<file path="config.mk">
export PLATFORM = asap7
export DESIGN_NAME = npu_mac_seq
export DESIGN_NICKNAME = d
export VERILOG_FILES = /design/src/rtl/npu_pkg.sv /design/src/rtl/npu_seq_idx_cnt.sv /design/src/rtl/npu_mac_seq.sv
export SDC_FILE = /design/constraint.sdc
export NUM_CORES = 1
export LEC_CHECK = 0
export ABC_CLOCK_PERIOD_IN_PS = 550
export BUFFER_PORTS_ARGS = -buffer_cell BUFx2_ASAP7_75t_R
export CORE_AREA = 2 2 12.6 12.8
export CORNER = TC
export DETAILED_ROUTE_END_ITERATION = 8
export DIE_AREA = 0 0 14.6 14.8
export GPL_TIMING_DRIVEN = 0
export PLACE_DENSITY = 0.53
export SYNTH_ARGS = -nofsm -noshare
export SYNTH_HDL_FRONTEND = slang
export SYNTH_HIERARCHICAL = 1
export SYNTH_MINIMUM_KEEP_SIZE = 0
export SYNTH_SLANG_ARGS = --single-unit
</file>
<file path="constraint.sdc">
# times in ps, capacitances in fF
create_clock -name clk -period 550 [get_ports clk]
set_clock_uncertainty 5 [all_clocks]
set_input_delay 55 -clock clk [delete_from_list [all_inputs] [get_ports clk]]
set_output_delay 55 -clock clk [all_outputs]
set_load 1 [all_outputs]
</file>
<file path="src/rtl/npu_pkg.sv">
// npu_pkg: shared constants for the NPU MAC sequencer.
// State encoding, default data format and an address-width helper.
package npu_pkg;

    localparam int NPU_DATA_WIDTH = 8;
    localparam int NPU_FRAC_BITS  = 5;

    localparam logic [1:0] ST_IDLE  = 2'd0;
    localparam logic [1:0] ST_RUN   = 2'd1;
    localparam logic [1:0] ST_DRAIN = 2'd2;
    localparam logic [1:0] ST_DONE  = 2'd3;

    // Ceil log2 with a floor of 1 so single-entry spaces still get a bit.
    function automatic int npu_clog2(input int value);
        int w;
        w = 1;
        while ((1 << w) < value) w++;
        return w;
    endfunction

endpackage

</file>
<file path="src/rtl/npu_seq_idx_cnt.sv">
// npu_seq_idx_cnt: nested (neuron, input) issue counter for the MAC sequencer.
// Provides first/last flags and the linear weight address n*NUM_IN+i.
module npu_seq_idx_cnt
    import npu_pkg::*;
#(
    parameter int NUM_IN   = 16,
    parameter int NUM_OUT  = 8,
    parameter int W_ADDR_W = npu_clog2(NUM_IN * NUM_OUT),
    parameter int A_ADDR_W = npu_clog2(NUM_IN),
    parameter int O_ADDR_W = npu_clog2(NUM_OUT)
) (
    input  logic                clk,
    input  logic                rst_n,
    input  logic                clr_i,
    input  logic                adv_i,
    output logic [A_ADDR_W-1:0] i_o,
    output logic [W_ADDR_W-1:0] w_addr_o,
    output logic                i_first_o,
    output logic                i_last_o,
    output logic                all_last_o
);

    logic [A_ADDR_W-1:0] i_q, i_d;
    logic [O_ADDR_W-1:0] n_q, n_d;
    logic [W_ADDR_W-1:0] w_q, w_d;
    logic                n_last;

    assign i_first_o  = (i_q == '0);
    assign i_last_o   = (i_q == A_ADDR_W'(NUM_IN - 1));
    assign n_last     = (n_q == O_ADDR_W'(NUM_OUT - 1));
    assign all_last_o = i_last_o & n_last;
    assign i_o        = i_q;
    assign w_addr_o   = w_q;

    // Weight address advances linearly, so no multiplier is needed.
    always_comb begin
        i_d = i_q;
        n_d = n_q;
        w_d = w_q;
        if (clr_i) begin
            i_d = '0;
            n_d = '0;
            w_d = '0;
        end else if (adv_i) begin
            w_d = all_last_o ? '0 : w_q + 1'b1;
            if (i_last_o) begin
                i_d = '0;
                n_d = n_last ? '0 : n_q + 1'b1;
            end else begin
                i_d = i_q + 1'b1;
            end
        end
    end

    always_ff @(posedge clk or negedge rst_n) begin
        if (!rst_n) begin
            i_q <= '0;
            n_q <= '0;
            w_q <= '0;
        end else begin
            i_q <= i_d;
            n_q <= n_d;
            w_q <= w_d;
        end
    end

endmodule

</file>
<file path="src/rtl/npu_mac_seq.sv">
// npu_mac_seq: fully-connected layer sequencer driving one npu_mac instance.
// Define NPU_SEQ_RELU_EN to clamp negative results to zero on writeback.
module npu_mac_seq
    import npu_pkg::*;
#(
    parameter int DATA_WIDTH = NPU_DATA_WIDTH,
    parameter int NUM_IN     = 16,
    parameter int NUM_OUT    = 8,
    parameter int W_ADDR_W   = npu_clog2(NUM_IN * NUM_OUT),
    parameter int A_ADDR_W   = npu_clog2(NUM_IN),
    parameter int O_ADDR_W   = npu_clog2(NUM_OUT)
) (
    input  logic                  clk,
    input  logic                  rst,
    input  logic                  start,
    output logic                  busy,
    output logic                  done,
    output logic                  ovf_sticky,
    output logic                  w_rd_en,
    output logic [W_ADDR_W-1:0]   w_addr,
    output logic                  a_rd_en,
    output logic [A_ADDR_W-1:0]   a_addr,
    output logic                  mac_en,
    output logic                  mac_start_p,
    output logic                  mac_last_p,
    input  logic                  mac_valid,
    input  logic [DATA_WIDTH-1:0] mac_out,
    input  logic                  mac_overflow,
    output logic                  o_wr_en,
    output logic [O_ADDR_W-1:0]   o_addr,
    output logic [DATA_WIDTH-1:0] o_data
);

    logic [1:0]            state_q, state_d;
    logic                  issue, run_busy, accept, cap, last_wr;
    logic                  i_first, i_last, all_last;
    logic                  en_q, start_q, last_q, ovf_q, wr_q;
    logic [O_ADDR_W-1:0]   wr_cnt_q, addr_q;
    logic [DATA_WIDTH-1:0] data_q, wb_data;

    npu_seq_idx_cnt #(
        .NUM_IN   (NUM_IN),
        .NUM_OUT  (NUM_OUT),
        .W_ADDR_W (W_ADDR_W),
        .A_ADDR_W (A_ADDR_W),
        .O_ADDR_W (O_ADDR_W)
    ) u_cnt (
        .clk        (clk),
        .rst_n      (rst),
        .clr_i      (accept),
        .adv_i      (issue),
        .i_o        (a_addr),
        .w_addr_o   (w_addr),
        .i_first_o  (i_first),
        .i_last_o   (i_last),
        .all_last_o (all_last)
    );

    assign issue    = (state_q == ST_RUN);
    assign run_busy = issue | (state_q == ST_DRAIN);
    assign accept   = start & (state_q == ST_IDLE);
    assign cap      = mac_valid & run_busy;
    assign last_wr  = wr_q & (addr_q == O_ADDR_W'(NUM_OUT - 1));

`ifdef NPU_SEQ_RELU_EN
    assign wb_data = mac_out[DATA_WIDTH-1] ? '0 : mac_out;
`else
    assign wb_data = mac_out;
`endif

    always_comb begin
        state_d = state_q;
        unique case (state_q)
            ST_IDLE:  if (start) state_d = ST_RUN;
            ST_RUN:   if (all_last) state_d = ST_DRAIN;
            ST_DRAIN: if (last_wr) state_d = ST_DONE;
            ST_DONE:  state_d = ST_IDLE;
            default:  state_d = ST_IDLE;
        endcase
    end

    // Issue flags are delayed one cycle to line up with the RAM read data.
    always_ff @(posedge clk or negedge rst) begin
        if (!rst) begin
            state_q  <= ST_IDLE;
            en_q     <= 1'b0;
            start_q  <= 1'b0;
            last_q   <= 1'b0;
            wr_q     <= 1'b0;
            data_q   <= '0;
            addr_q   <= '0;
            wr_cnt_q <= '0;
            ovf_q    <= 1'b0;
        end else begin
            state_q <= state_d;
            en_q    <= issue;
            start_q <= issue & i_first;
            last_q  <= issue & i_last;
            wr_q    <= cap;
            if (cap) begin
                data_q <= wb_data;
                addr_q <= wr_cnt_q;
            end
            if (accept)
                wr_cnt_q <= '0;
            else if (cap)
                wr_cnt_q <= wr_cnt_q + 1'b1;
            if (accept)
                ovf_q <= 1'b0;
            else if (run_busy & mac_overflow)
                ovf_q <= 1'b1;
        end
    end

    assign busy        = run_busy;
    assign done        = (state_q == ST_DONE);
    assign ovf_sticky  = ovf_q;
    assign w_rd_en     = issue;
    assign a_rd_en     = issue;
    assign mac_en      = en_q;
    assign mac_start_p = start_q;
    assign mac_last_p  = last_q;
    assign o_wr_en     = wr_q;
    assign o_addr      = addr_q;
    assign o_data      = data_q;

endmodule
</file>
==> results.json, run 1 <==
{
  "portBuffers": 42,
  "async_reset_ff_frac": 1.00,
  "fmax_mhz": 3310,
  "cts_tree": "built",
  "dp_hpwl_um": 431,
  "hold_slack_ps": 11.1,
  "cp_max_fo": 10,
  "synth_area_um2": 27.1,
  "coreArea_um2": 111,
  "post-place-cells": 337,
  "grt_max_degree": 36,
  "h-tree-depth": 2,
  "ys_types": 33,
  "ir_worst_vdd_mv": 1.91,
  "area_growth_pct": 27.7,
  "synth-seq-cells": 35,
  "grtUsageTotal": 0.0325,
  "cts_hold_buf": 0,
  "cp_cell_sequence": "BUFx6f > XNOR2x1 > INVx4 > BUFx12f > BUFx2",
  "first_iter_violations": 68,
  "place_ws_ps": 258,
  "dr_total_vias": 1885,
  "drc": 0,
  "drt-total-wl_um": 555,
  "finalPower_uw": 359,
  "fp.dieW_um": 14.6,
  "cts_resized": 0,
  "intPower_uw": 222,
  "p_sw_frac": 0.380,
  "clock_power_share": 0.125,
  "cellLeakagePower_nw": 23.1,
  "clock_sinks": 35,
  "root_buffer": "BUFx2",
  "placed_area_um2": 33.9,
  "drv_cap": 0,
  "grt_pass1_vias": 1843,
  "setup_viol": 0,
  "p_per_area_nw_per_um2": 10400,
  "cp-end-kind": "primary output",
  "finalWorstPathRequiredPeriod_ps": 302,
  "antenna_cells": 0,
  "final_util": 0.312,
  "worst_slack_ps": 248,
  "clkSlewWorstSetupHoldPaths_ps": 33,
  "synth.avg_cell_area_um2": 0.147,
  "viasPerCell": 5.46,
  "ioPinCount": 44,
  "nNetsFinal": 279,
  "required_ps": 490,
  "final_cell_area_um2": 34.6,
  "slew_headroom": 0.524,
  "worstSetupPathType": "flop to primary output",
  "p_switching_uw": 136,
  "p_seq_frac": 0.359,
  "grt_pass1_wl_um": 893,
  "drv_slew": 0,
  "clk_path_buf_depth": 2,
  "dr.pass1.iters": 4,
  "finalHoldViolations": 0,
  "post_synth_inst_count": 184,
  "drive_above_1_share": 0.360,
  "numCtsBuffers": 5,
  "cts_setup_buffers": 0,
  "die_area_um2": 216,
  "wl_m4_um": 36,
  "start_util": 0.244,
  "hp-class": "input port to flop",
  "ant_nets": 0,
  "cpPeakStageDelay_ps": 66,
  "startpoint_type": "flop",
  "yosysWarningCount": 33,
  "status": "finished clean",
  "fp.dieH_um": 14.8,
  "setup_tns_ps": 0,
  "p_comb_frac": 0.516,
  "wl_m2_um": 206,
  "grt_overflow_total": 0,
  "wl_per_cell_um": 1.61,
  "fin_crit_sh": 0.549,
  "crit_slowest_cell": "DFFASRHQNx1",
  "gp_congestion": 0.553,
  "yosysSeqAreaShare": 0.490,
  "worst_pin_slew_ps": 152,
  "dr_wl_m3_um": 269,
  "core.rowCount": 39,
  "yosys_most_used_dff": "DFFASRHQNx1",
  "rsz0062_at_grt": "no",
  "clock_latency_ps": 53,
  "fin_cells": 345,
  "fillers": 558,
  "cp.arrival_ps": 242
}
-- registers in the layout (all words and copies together), names as in the netlist --
name	cells
u_cnt/w_addr_o	7
o_addr	3
state_q	2
o_data	8
mac_en	1
mac_last_p	1
u_cnt/n_q	3
o_wr_en	1
mac_start_p	1
wr_cnt_q	3
ovf_sticky	1
u_cnt/i_o	4
-- final timing paths --
kind | cells past startpoint | from | slack, ps | endpoint
max reg2reg | 7 | state_q[0] | 249 | u_cnt/w_addr_o[6]
max in group asynchronous | 1 | rst | 486 | u_cnt/w_addr_o[4]
min in group asynchronous | 1 | rst | 19 | o_data[1]
min reg2reg | 2 | o_addr[1] | 59 | state_q[0]
max | 5 | state_q[0] | 248 | busy
min | 2 | mac_overflow | 11 | ovf_sticky
-- logic make-up after synthesis --
family                    Yosys count  share of synthesized area
other                               2                    0.00323
buffers and inverters              49                      0.111
DFF                                35                      0.490
xor gates and xnor gates            2                     0.0124
and+or+nand+nor                    56                      0.204
AOI/OAI and AO/OA                  40                      0.179
-- cells in the mapped netlist, types with 2 or more instances --
library cell | instances | share of area
OAI21x1 | 4 | 0.017
OR3x1 | 8 | 0.026
BUFx2 | 2 | 0.0054
NOR3x1 | 4 | 0.024
NOR2x1 | 5 | 0.016
BUFx6f | 4 | 0.022
INVx1 | 38 | 0.061
OA21x2 | 6 | 0.023
TIEHIx1 | 2 | 0.0032
DFFASRHQNx1 | 35 | 0.49
AO21x2 | 6 | 0.023
AND2x2 | 4 | 0.013
AO21x1 | 11 | 0.036
AND3x1 | 16 | 0.052
AO31x2 | 4 | 0.034
AND4x1 | 2 | 0.0075
OR2x2 | 5 | 0.016
OR5x1 | 2 | 0.0086
OR4x1 | 6 | 0.023
OA31x2 | 2 | 0.016
OA211x2 | 6 | 0.026
-- layer usage --
| layer | track usage | share of wire |
|---|---|---|
| M2 | 0.0611 | 0.37 |
| M3 | 0.0668 | 0.48 |
| M4 | 0.0119 | 0.065 |
| M5 | 0.0195 | 0.077 |
| M6 | 0 | 0 |
| M7 | 0 | 0 |
-- worst max-delay path: cells and delay by family, from the launching register on --
| kind | cells | cell delay (ps) |
|---|---|---|
| buf+inv | 4 | 89 |
| flops | 1 | 66 |
| xor+xnor | 1 | 30 |
-- cells in the final DEF (no fill, tap or decap) --
cell         netlist  layout
AND2x2             4       4
AND3x1            16      16
AND4x1             2       2
AND5x1             1       1
AO21x1            11      11
AO21x2             6       6
AO22x1             1       1
AO31x2             4       4
BUFx10             0       1
BUFx12f            1       1
BUFx2              2      51
BUFx3              1       1
BUFx4f             1       1
BUFx6f             4       4
DFFASRHQNx1       35      35
INVx1             38      38
INVx2              1       1
INVx4              1       1
NAND2x1            1       1
NAND2x2            1       1
NAND3x1            1       1
NOR2x1             5       5
NOR3x1             4       4
OA211x2            6       6
OA21x2             6       6
OA31x2             2       2
OAI21x1            4       4
OR2x2              5       5
OR3x1              8       8
OR4x1              6       6
OR5x1              2       2
TIEHIx1            2      35
XNOR2x1            1       1
XNOR2x2            1       1
-- area by class of cell --
class                      count  area (um2)  share of cell area
clock buffer                   8       0.714              0.0207
timing repair buffer          42        3.06              0.0886
tie                           35        1.53              0.0443
inverter                      40        1.81              0.0523
tap                           78        2.27              0.0658
multi-input combinational     98        10.7               0.310
buffer                         9        1.20              0.0346
sequential                    35        13.3               0.384
-- power groups by stage --
stage / Sequential, mW / Combinational (mW) / Clock, mW
5_1_grt: 0.131 / 0.197 / 0.0488
3_3_place_gp: 0.131 / 0.187 / 0
2_1_floorplan: 0.128 / 0.141 / 0
3_5_place_dp: 0.131 / 0.187 / 0
6_report: 0.129 / 0.185 / 0.0450
4_1_cts: 0.129 / 0.188 / 0.0462
No activity file was read; power rests on OpenSTA's default activity.
==> run 2: changes to the inputs <==
ABC_CLOCK_PERIOD_IN_PS = 310   (was 550)
clock period = 310 ps   (was 550 ps; I/O delays follow)
==> run 2 against run 1 <==
Hold slack got worse by 3.9 ps; clock-buffer cell count did not move; final area rose by 2.5%; largest cell class unchanged.
==> results.json, run 2 (same netlist as run 1, synthesis figures left out) <==
{
  "drt-total-wl_um": 557,
  "fmax_mhz": 3460,
  "clk_path_buf_depth": 2,
  "first_iter_violations": 66,
  "fin_crit_sh": 0.932,
  "finalHoldViolations": 0,
  "final_common_cell": "BUFx2",
  "clock_sinks": 35,
  "worstReg2RegStart": "state_q[0]",
  "grtUsageTotal": 0.0328,
  "dp_hpwl_um": 431,
  "h-tree-depth": 2,
  "worstHoldStart": "start",
  "worst_slack_ps": 21.2,
  "numCtsBuffers": 5,
  "dr.pass1.iters": 4,
  "cp-end-kind": "flop",
  "startpoint_type": "flop",
  "cp.arrival_ps": 331,
  "drv_slew": 0,
  "placed_area_um2": 33.9,
  "grt_pass1_vias": 1893,
  "clock_latency_ps": 52,
  "finalWorstPathRequiredPeriod_ps": 289,
  "grt_max_degree": 36,
  "setup_tns_ps": 0,
  "start_util": 0.244,
  "drv_cap": 0,
  "clkSlewWorstSetupHoldPaths_ps": 32,
  "layout_common_cells": "BUFx2, INVx1, DFFASRHQNx1, TIEHIx1, AND3x1",
  "final_cell_area_um2": 35.4,
  "worstSetupPathType": "flop to flop",
  "fp.dieH_um": 14.8,
  "highest_layer": "M5",
  "rsz0062_at_grt": "no",
  "coreArea_um2": 111,
  "cellLeakagePower_nw": 24.0,
  "largest_reg_flops": 8,
  "grt_overflow_total": 0,
  "core.rowCount": 39,
  "portBuffers": 42,
  "root_buffer": "BUFx2",
  "crit_start": "state_q[0]",
  "antenna_cells": 0,
  "grt_pass1_wl_um": 904,
  "ioPinCount": 44,
  "wl_m2_um": 208,
  "hold_slack_ps": 7.20,
  "ant_nets": 0,
  "wl_per_cell_um": 1.56,
  "viasPerCell": 5.37,
  "gp_congestion": 0.553,
  "hp-class": "input port to flop",
  "nNetsFinal": 290,
  "final_util": 0.320,
  "status": "finished clean",
  "dr_wl_m3_um": 274,
  "area_growth_pct": 30.9,
  "die_area_um2": 216,
  "worst_pin_slew_ps": 152,
  "p_per_area_nw_per_um2": 18100,
  "cts_tree": "built",
  "drive_above_1_share": 0.392,
  "fp.dieW_um": 14.6,
  "slew_headroom": 0.524,
  "cp_max_fo": 9,
  "setup_viol": 0,
  "required_ps": 352,
  "drc": 0,
  "dr_total_vias": 1913,
  "place_ws_ps": 17.9,
  "ir_worst_vdd_mv": 3.42,
  "wl_m4_um": 35
}
==> run 2: stage by stage <==
step | total power, mW | instances
4_1_cts | 0.646 | 355
3_5_place_dp | 0.565 | 337
3_3_place_gp | 0.563 | 337
5_1_grt | 0.672 | 356
6_report | 0.640 | 356
2_1_floorplan | 0.476 | 217
==> run 2: report_power, final <==
group          switching [mW]  internal (mW)
logic                   0.160          0.172
clock network          0.0435         0.0361
registers              0.0390          0.189
total                   0.243          0.397
==> run 2: what timing repair did <==
| action | in CTS | in global routing |
|---|---|---|
| endpoints found under the setup margin | 0 | 1 |
| resized for setup | 0 | 2 |
| hold buffers | 10 | 1 |
| endpoints found under the hold margin | 28 | 1 |
| setup buffers | 0 | 0 |
==> run 2: routing by layer <==
layer | track usage | vias to the layer above
M1 | - | 756
M2 | 0.0615 | 1035
M3 | 0.0682 | 83
M4 | 0.0121 | 39
M5 | 0.0188 | 0
M6 | 0 | 0
M7 | 0 | -
==> run 2: path summary, 6_finish.rpt <==
check	cells past startpoint	end	slack, ps
worst max-delay path	7	u_cnt/w_addr_o[6]	21
worst min-delay path	4	state_q[0]	7
worst max register to register	7	u_cnt/w_addr_o[6]	21
worst min register to register	2	state_q[0]	60
max in group asynchronous	2	u_cnt/w_addr_o[6]	254
min in group asynchronous	2	o_data[1]	10
==> run 2: worst max-delay path, stage by stage, from the launching register on <==
cell and delay (ps):
DFFASRHQNx1 65, BUFx6f 26, INVx1 17, AND2x2 31
BUFx4f 29, NOR2x2 23, OR5x1 48, OA211x2 36
==> run 2: area by class of cell <==
type / instances / area (um2)
sequential: 35 / 13.3
tap: 78 / 2.27
inverter: 40 / 1.82
tie: 35 / 1.53
fill: 566 / 75.4
timing repair buffer: 53 / 3.86
clock buffer: 8 / 0.714
buffer: 9 / 1.20
multi-input combinational: 98 / 10.8
==> run 3: changes to the inputs <==
ABC_AREA = 1   (was default)
ABC_CLOCK_PERIOD_IN_PS = 250   (was 310)
CELL_PAD_IN_SITES_DETAIL_PLACEMENT = 0   (was default)
CELL_PAD_IN_SITES_GLOBAL_PLACEMENT = 1   (was default)
CORE_AREA = 2 2 12.8 13   (was 2 2 12.6 12.8)
DIE_AREA = 0 0 14.8 15   (was 0 0 14.6 14.8)
PLACE_DENSITY = 0.62   (was 0.53)
clock period = 250 ps   (was 310 ps; I/O delays follow)
==> run 3 against run 2 <==
The flow now finishes with violations (setup timing); synthesized cell count rose by 6.0%; largest power group is now sequential cells; non-clock buffer count rose by 23; maximum frequency rose by 15%; utilization rose by 1.9 points; clock power rose by 52%; highest routed layer unchanged; final area rose by 11%; sequential power fell by 32%.
==> results.json, run 3 <==
{
  "status": "finished, violations left",
  "failed_checks": "setup timing",
  "p_comb_frac": 0.190,
  "synth_area_um2": 28.1,
  "startpoint_type": "flop",
  "hp-class": "input port to flop",
  "grt_overflow_total": 0,
  "cpPeakStageDelay_ps": 60,
  "synth.avg_cell_area_um2": 0.144,
  "synth-seq-cells": 35,
  "worst_pin_slew_ps": 166,
  "viasPerCell": 4.94,
  "numCtsBuffers": 5,
  "dr_total_vias": 1948,
  "wl_per_cell_um": 1.43,
  "p_sw_frac": 0.297,
  "synth_common_cells": "INVx1, DFFASRHQNx1, OAI21x1, NAND2x1, NOR2x1",
  "h-tree-depth": 2,
  "first_iter_violations": 19,
  "finalHoldViolations": 0,
  "setup_viol": 1,
  "drv_slew": 0,
  "core.rowCount": 40,
  "p_switching_uw": 102,
  "root_buffer": "BUFx4",
  "cp.arrival_ps": 285,
  "crit_family": "simple AND/OR/NAND/NOR gates",
  "cp_cell_sequence": "BUFx6f > INVx4 > NAND2x2 > INVx3 > BUFx6f > NOR2x2 > INVx3 > NAND3x1 > AND3x2",
  "start_util": 0.242,
  "portBuffers": 43,
  "drt-total-wl_um": 562,
  "grt_max_degree": 36,
  "placed_area_um2": 35.2,
  "yosysSeqAreaShare": 0.472,
  "post_synth_inst_count": 195,
  "grt_pass1_wl_um": 929,
  "hold_slack_ps": 0.632,
  "ioPinCount": 44,
  "cp-end-kind": "flop",
  "coreArea_um2": 116,
  "fin_crit_sh": 1.00,
  "clock_power_share": 0.354,
  "finalWorstPathRequiredPeriod_ps": 250,
  "synth_fa_ha_area_frac": 0,
  "gp_congestion": 0.524,
  "yosys_most_used_dff": "DFFASRHQNx1",
  "synth-simple-area-share": 0.247,
  "cellLeakagePower_nw": 33.6,
  "dr.pass1.iters": 2,
  "layout_common_cells": "BUFx2, DFFASRHQNx1, TIEHIx1",
  "final_cell_area_um2": 39.2,
  "clkSlewWorstSetupHoldPaths_ps": 22,
  "yosysWarningCount": 33,
  "grtUsageTotal": 0.0322,
  "drc": 0,
  "ys_types": 28,
  "synth.most_common_cell": "INVx1",
  "synth-compound-area-share": 0.157,
  "p_seq_frac": 0.456,
  "ir_worst_vdd_mv": 2.73,
  "worst_slack_ps": -0.365,
  "slew_headroom": 0.480,
  "fmax_mhz": 3990,
  "cts_tree": "built",
  "intPower_uw": 241,
  "fillers": 588,
  "fp.dieW_um": 14.8,
  "finalPower_uw": 343,
  "drive_above_1_share": 0.382,
  "multi_input_area_um2": 12.4,
  "ant_nets": 0,
  "cp_max_fo": 7,
  "final_common_cell": "BUFx2",
  "synth_comb_area_leader": "simple AND/OR/NAND/NOR gates",
  "drv_cap": 0,
  "crit_slowest_cell": "DFFASRHQNx1",
  "dp_hpwl_um": 424,
  "place_ws_ps": -27.6,
  "p_per_area_nw_per_um2": 8740,
  "rsz0062_at_grt": "yes",
  "area_growth_pct": 39.6,
  "synth_area_leader_cell": "DFFASRHQNx1",
  "synth_top_area_share": 0.472,
  "async_reset_ff_frac": 1.00,
  "largest_reg_flops": 8,
  "die_area_um2": 222,
  "clock_sinks": 35,
  "seq_area_um2": 13.3,
  "synth_xor_xnor_area_share": 0.0285,
  "fp.dieH_um": 15,
  "nNetsFinal": 326,
  "clock_latency_ps": 55,
  "synth_area_leaders": "DFFASRHQNx1, OAI21x1, NAND2x1, INVx1, NOR2x1",
  "antenna_cells": 0,
  "grt_pass1_vias": 1953,
  "worstSetupPathType": "flop to flop",
  "required_ps": 285,
  "clk_path_buf_depth": 2,
  "path_buf_inv": 5
}
-- run 3: cell types whose count changed in the layout (fill, tap and decap cells not counted), sizes merged, moves of 5 or more --
cell,previous run,this run
BUF,70,93
NOR2,5,19
AND3,16,5
OA211,6,0
OAI21,4,26
OR2,5,0
OR4,6,1
OR3,8,2
AO21,17,4
NAND2,2,27
OA21,6,1
-- run 3: stage by stage --
step | instances | setup TNS [ps] | utilization
3_5_place_dp | 351 | -209 | 0.303
3_3_place_gp | 351 | -208 | 0.303
6_report | 394 | -0.365 | 0.338
5_1_grt | 394 | -47.4 | 0.338
4_1_cts | 391 | -10.9 | 0.335
2_1_floorplan | 228 | -45.1 | -
-- run 3: timing repair --
action | CTS | global route
gates resized for setup | 3 | 6
pin swaps | 5 | 6
hold buffers | 18 | 1
setup buffers | 14 | 3
hold endpoints to repair | 48 | 1
endpoints found under the setup margin | 12 | 21
-- run 3: path summary, 6_finish.rpt --
path / slack, ps / startpoint / to / cells after the start
setup / recovery: -0.4 / state_q[0] / u_cnt/i_o[2] / 9
hold / removal: 0.6 / mac_out[3] / o_data[3] / 4
setup reg to reg: -0.4 / state_q[0] / u_cnt/i_o[2] / 9
hold reg to reg: 51 / o_data[5] / o_data[5] / 1
max in group asynchronous: 198 / rst / o_data[0] / 2
min in group asynchronous: 2 / rst / u_cnt/w_addr_o[5] / 2
-- run 3: final cells by class --
| type | count | area share |
|---|---|---|
| buffer | 7 | 0.0227 |
| clock buffer | 8 | 0.0238 |
| inverter | 39 | 0.0468 |
| multi-input combinational | 112 | 0.316 |
| sequential | 35 | 0.338 |
| tap | 80 | 0.0594 |
| tie | 35 | 0.0390 |
| timing repair buffer | 78 | 0.154 |
-- run 3: routing by layer --
| layer | track usage | vias up | routed length, um |
|---|---|---|---|
| M1 | - | 794 | - |
| M2 | 0.0701 | 1052 | 232 |
| M3 | 0.0616 | 72 | 266 |
| M4 | 0.0167 | 30 | 47 |
| M5 | 0.00915 | 0 | 15 |
| M6 | 0 | 0 | 0 |
| M7 | 0 | - | 0 |
-- run 3: worst reg2reg max path, delay by kind of cell (launching register included) --
| family | cells | stage delay (ps) |
|---|---|---|
| buf+inv | 5 | 83 |
| flops | 1 | 60 |
| simple gates | 4 | 88 |
-- run 3: cell families after synthesis --
kind of cell | count (synthesis)
and+or+nand+nor | 69
buffers and inverters | 46
AOI/OAI and AO/OA | 38
DFF | 35
xor gates and xnor gates | 5
other | 2
-- run 3: power by group through the flow --
| stage | clock [mW] | combinational [mW] | sequential (mW) |
|---|---|---|---|
| after CTS | 0.124 | 0.0660 | 0.157 |
| after floorplan | 0 | 0.0417 | 0.159 |
| final | 0.121 | 0.0650 | 0.156 |
| after detailed placement | 0 | 0.0612 | 0.160 |
| after global routing | 0.130 | 0.0705 | 0.158 |
| after global placement | 0 | 0.0609 | 0.160 |
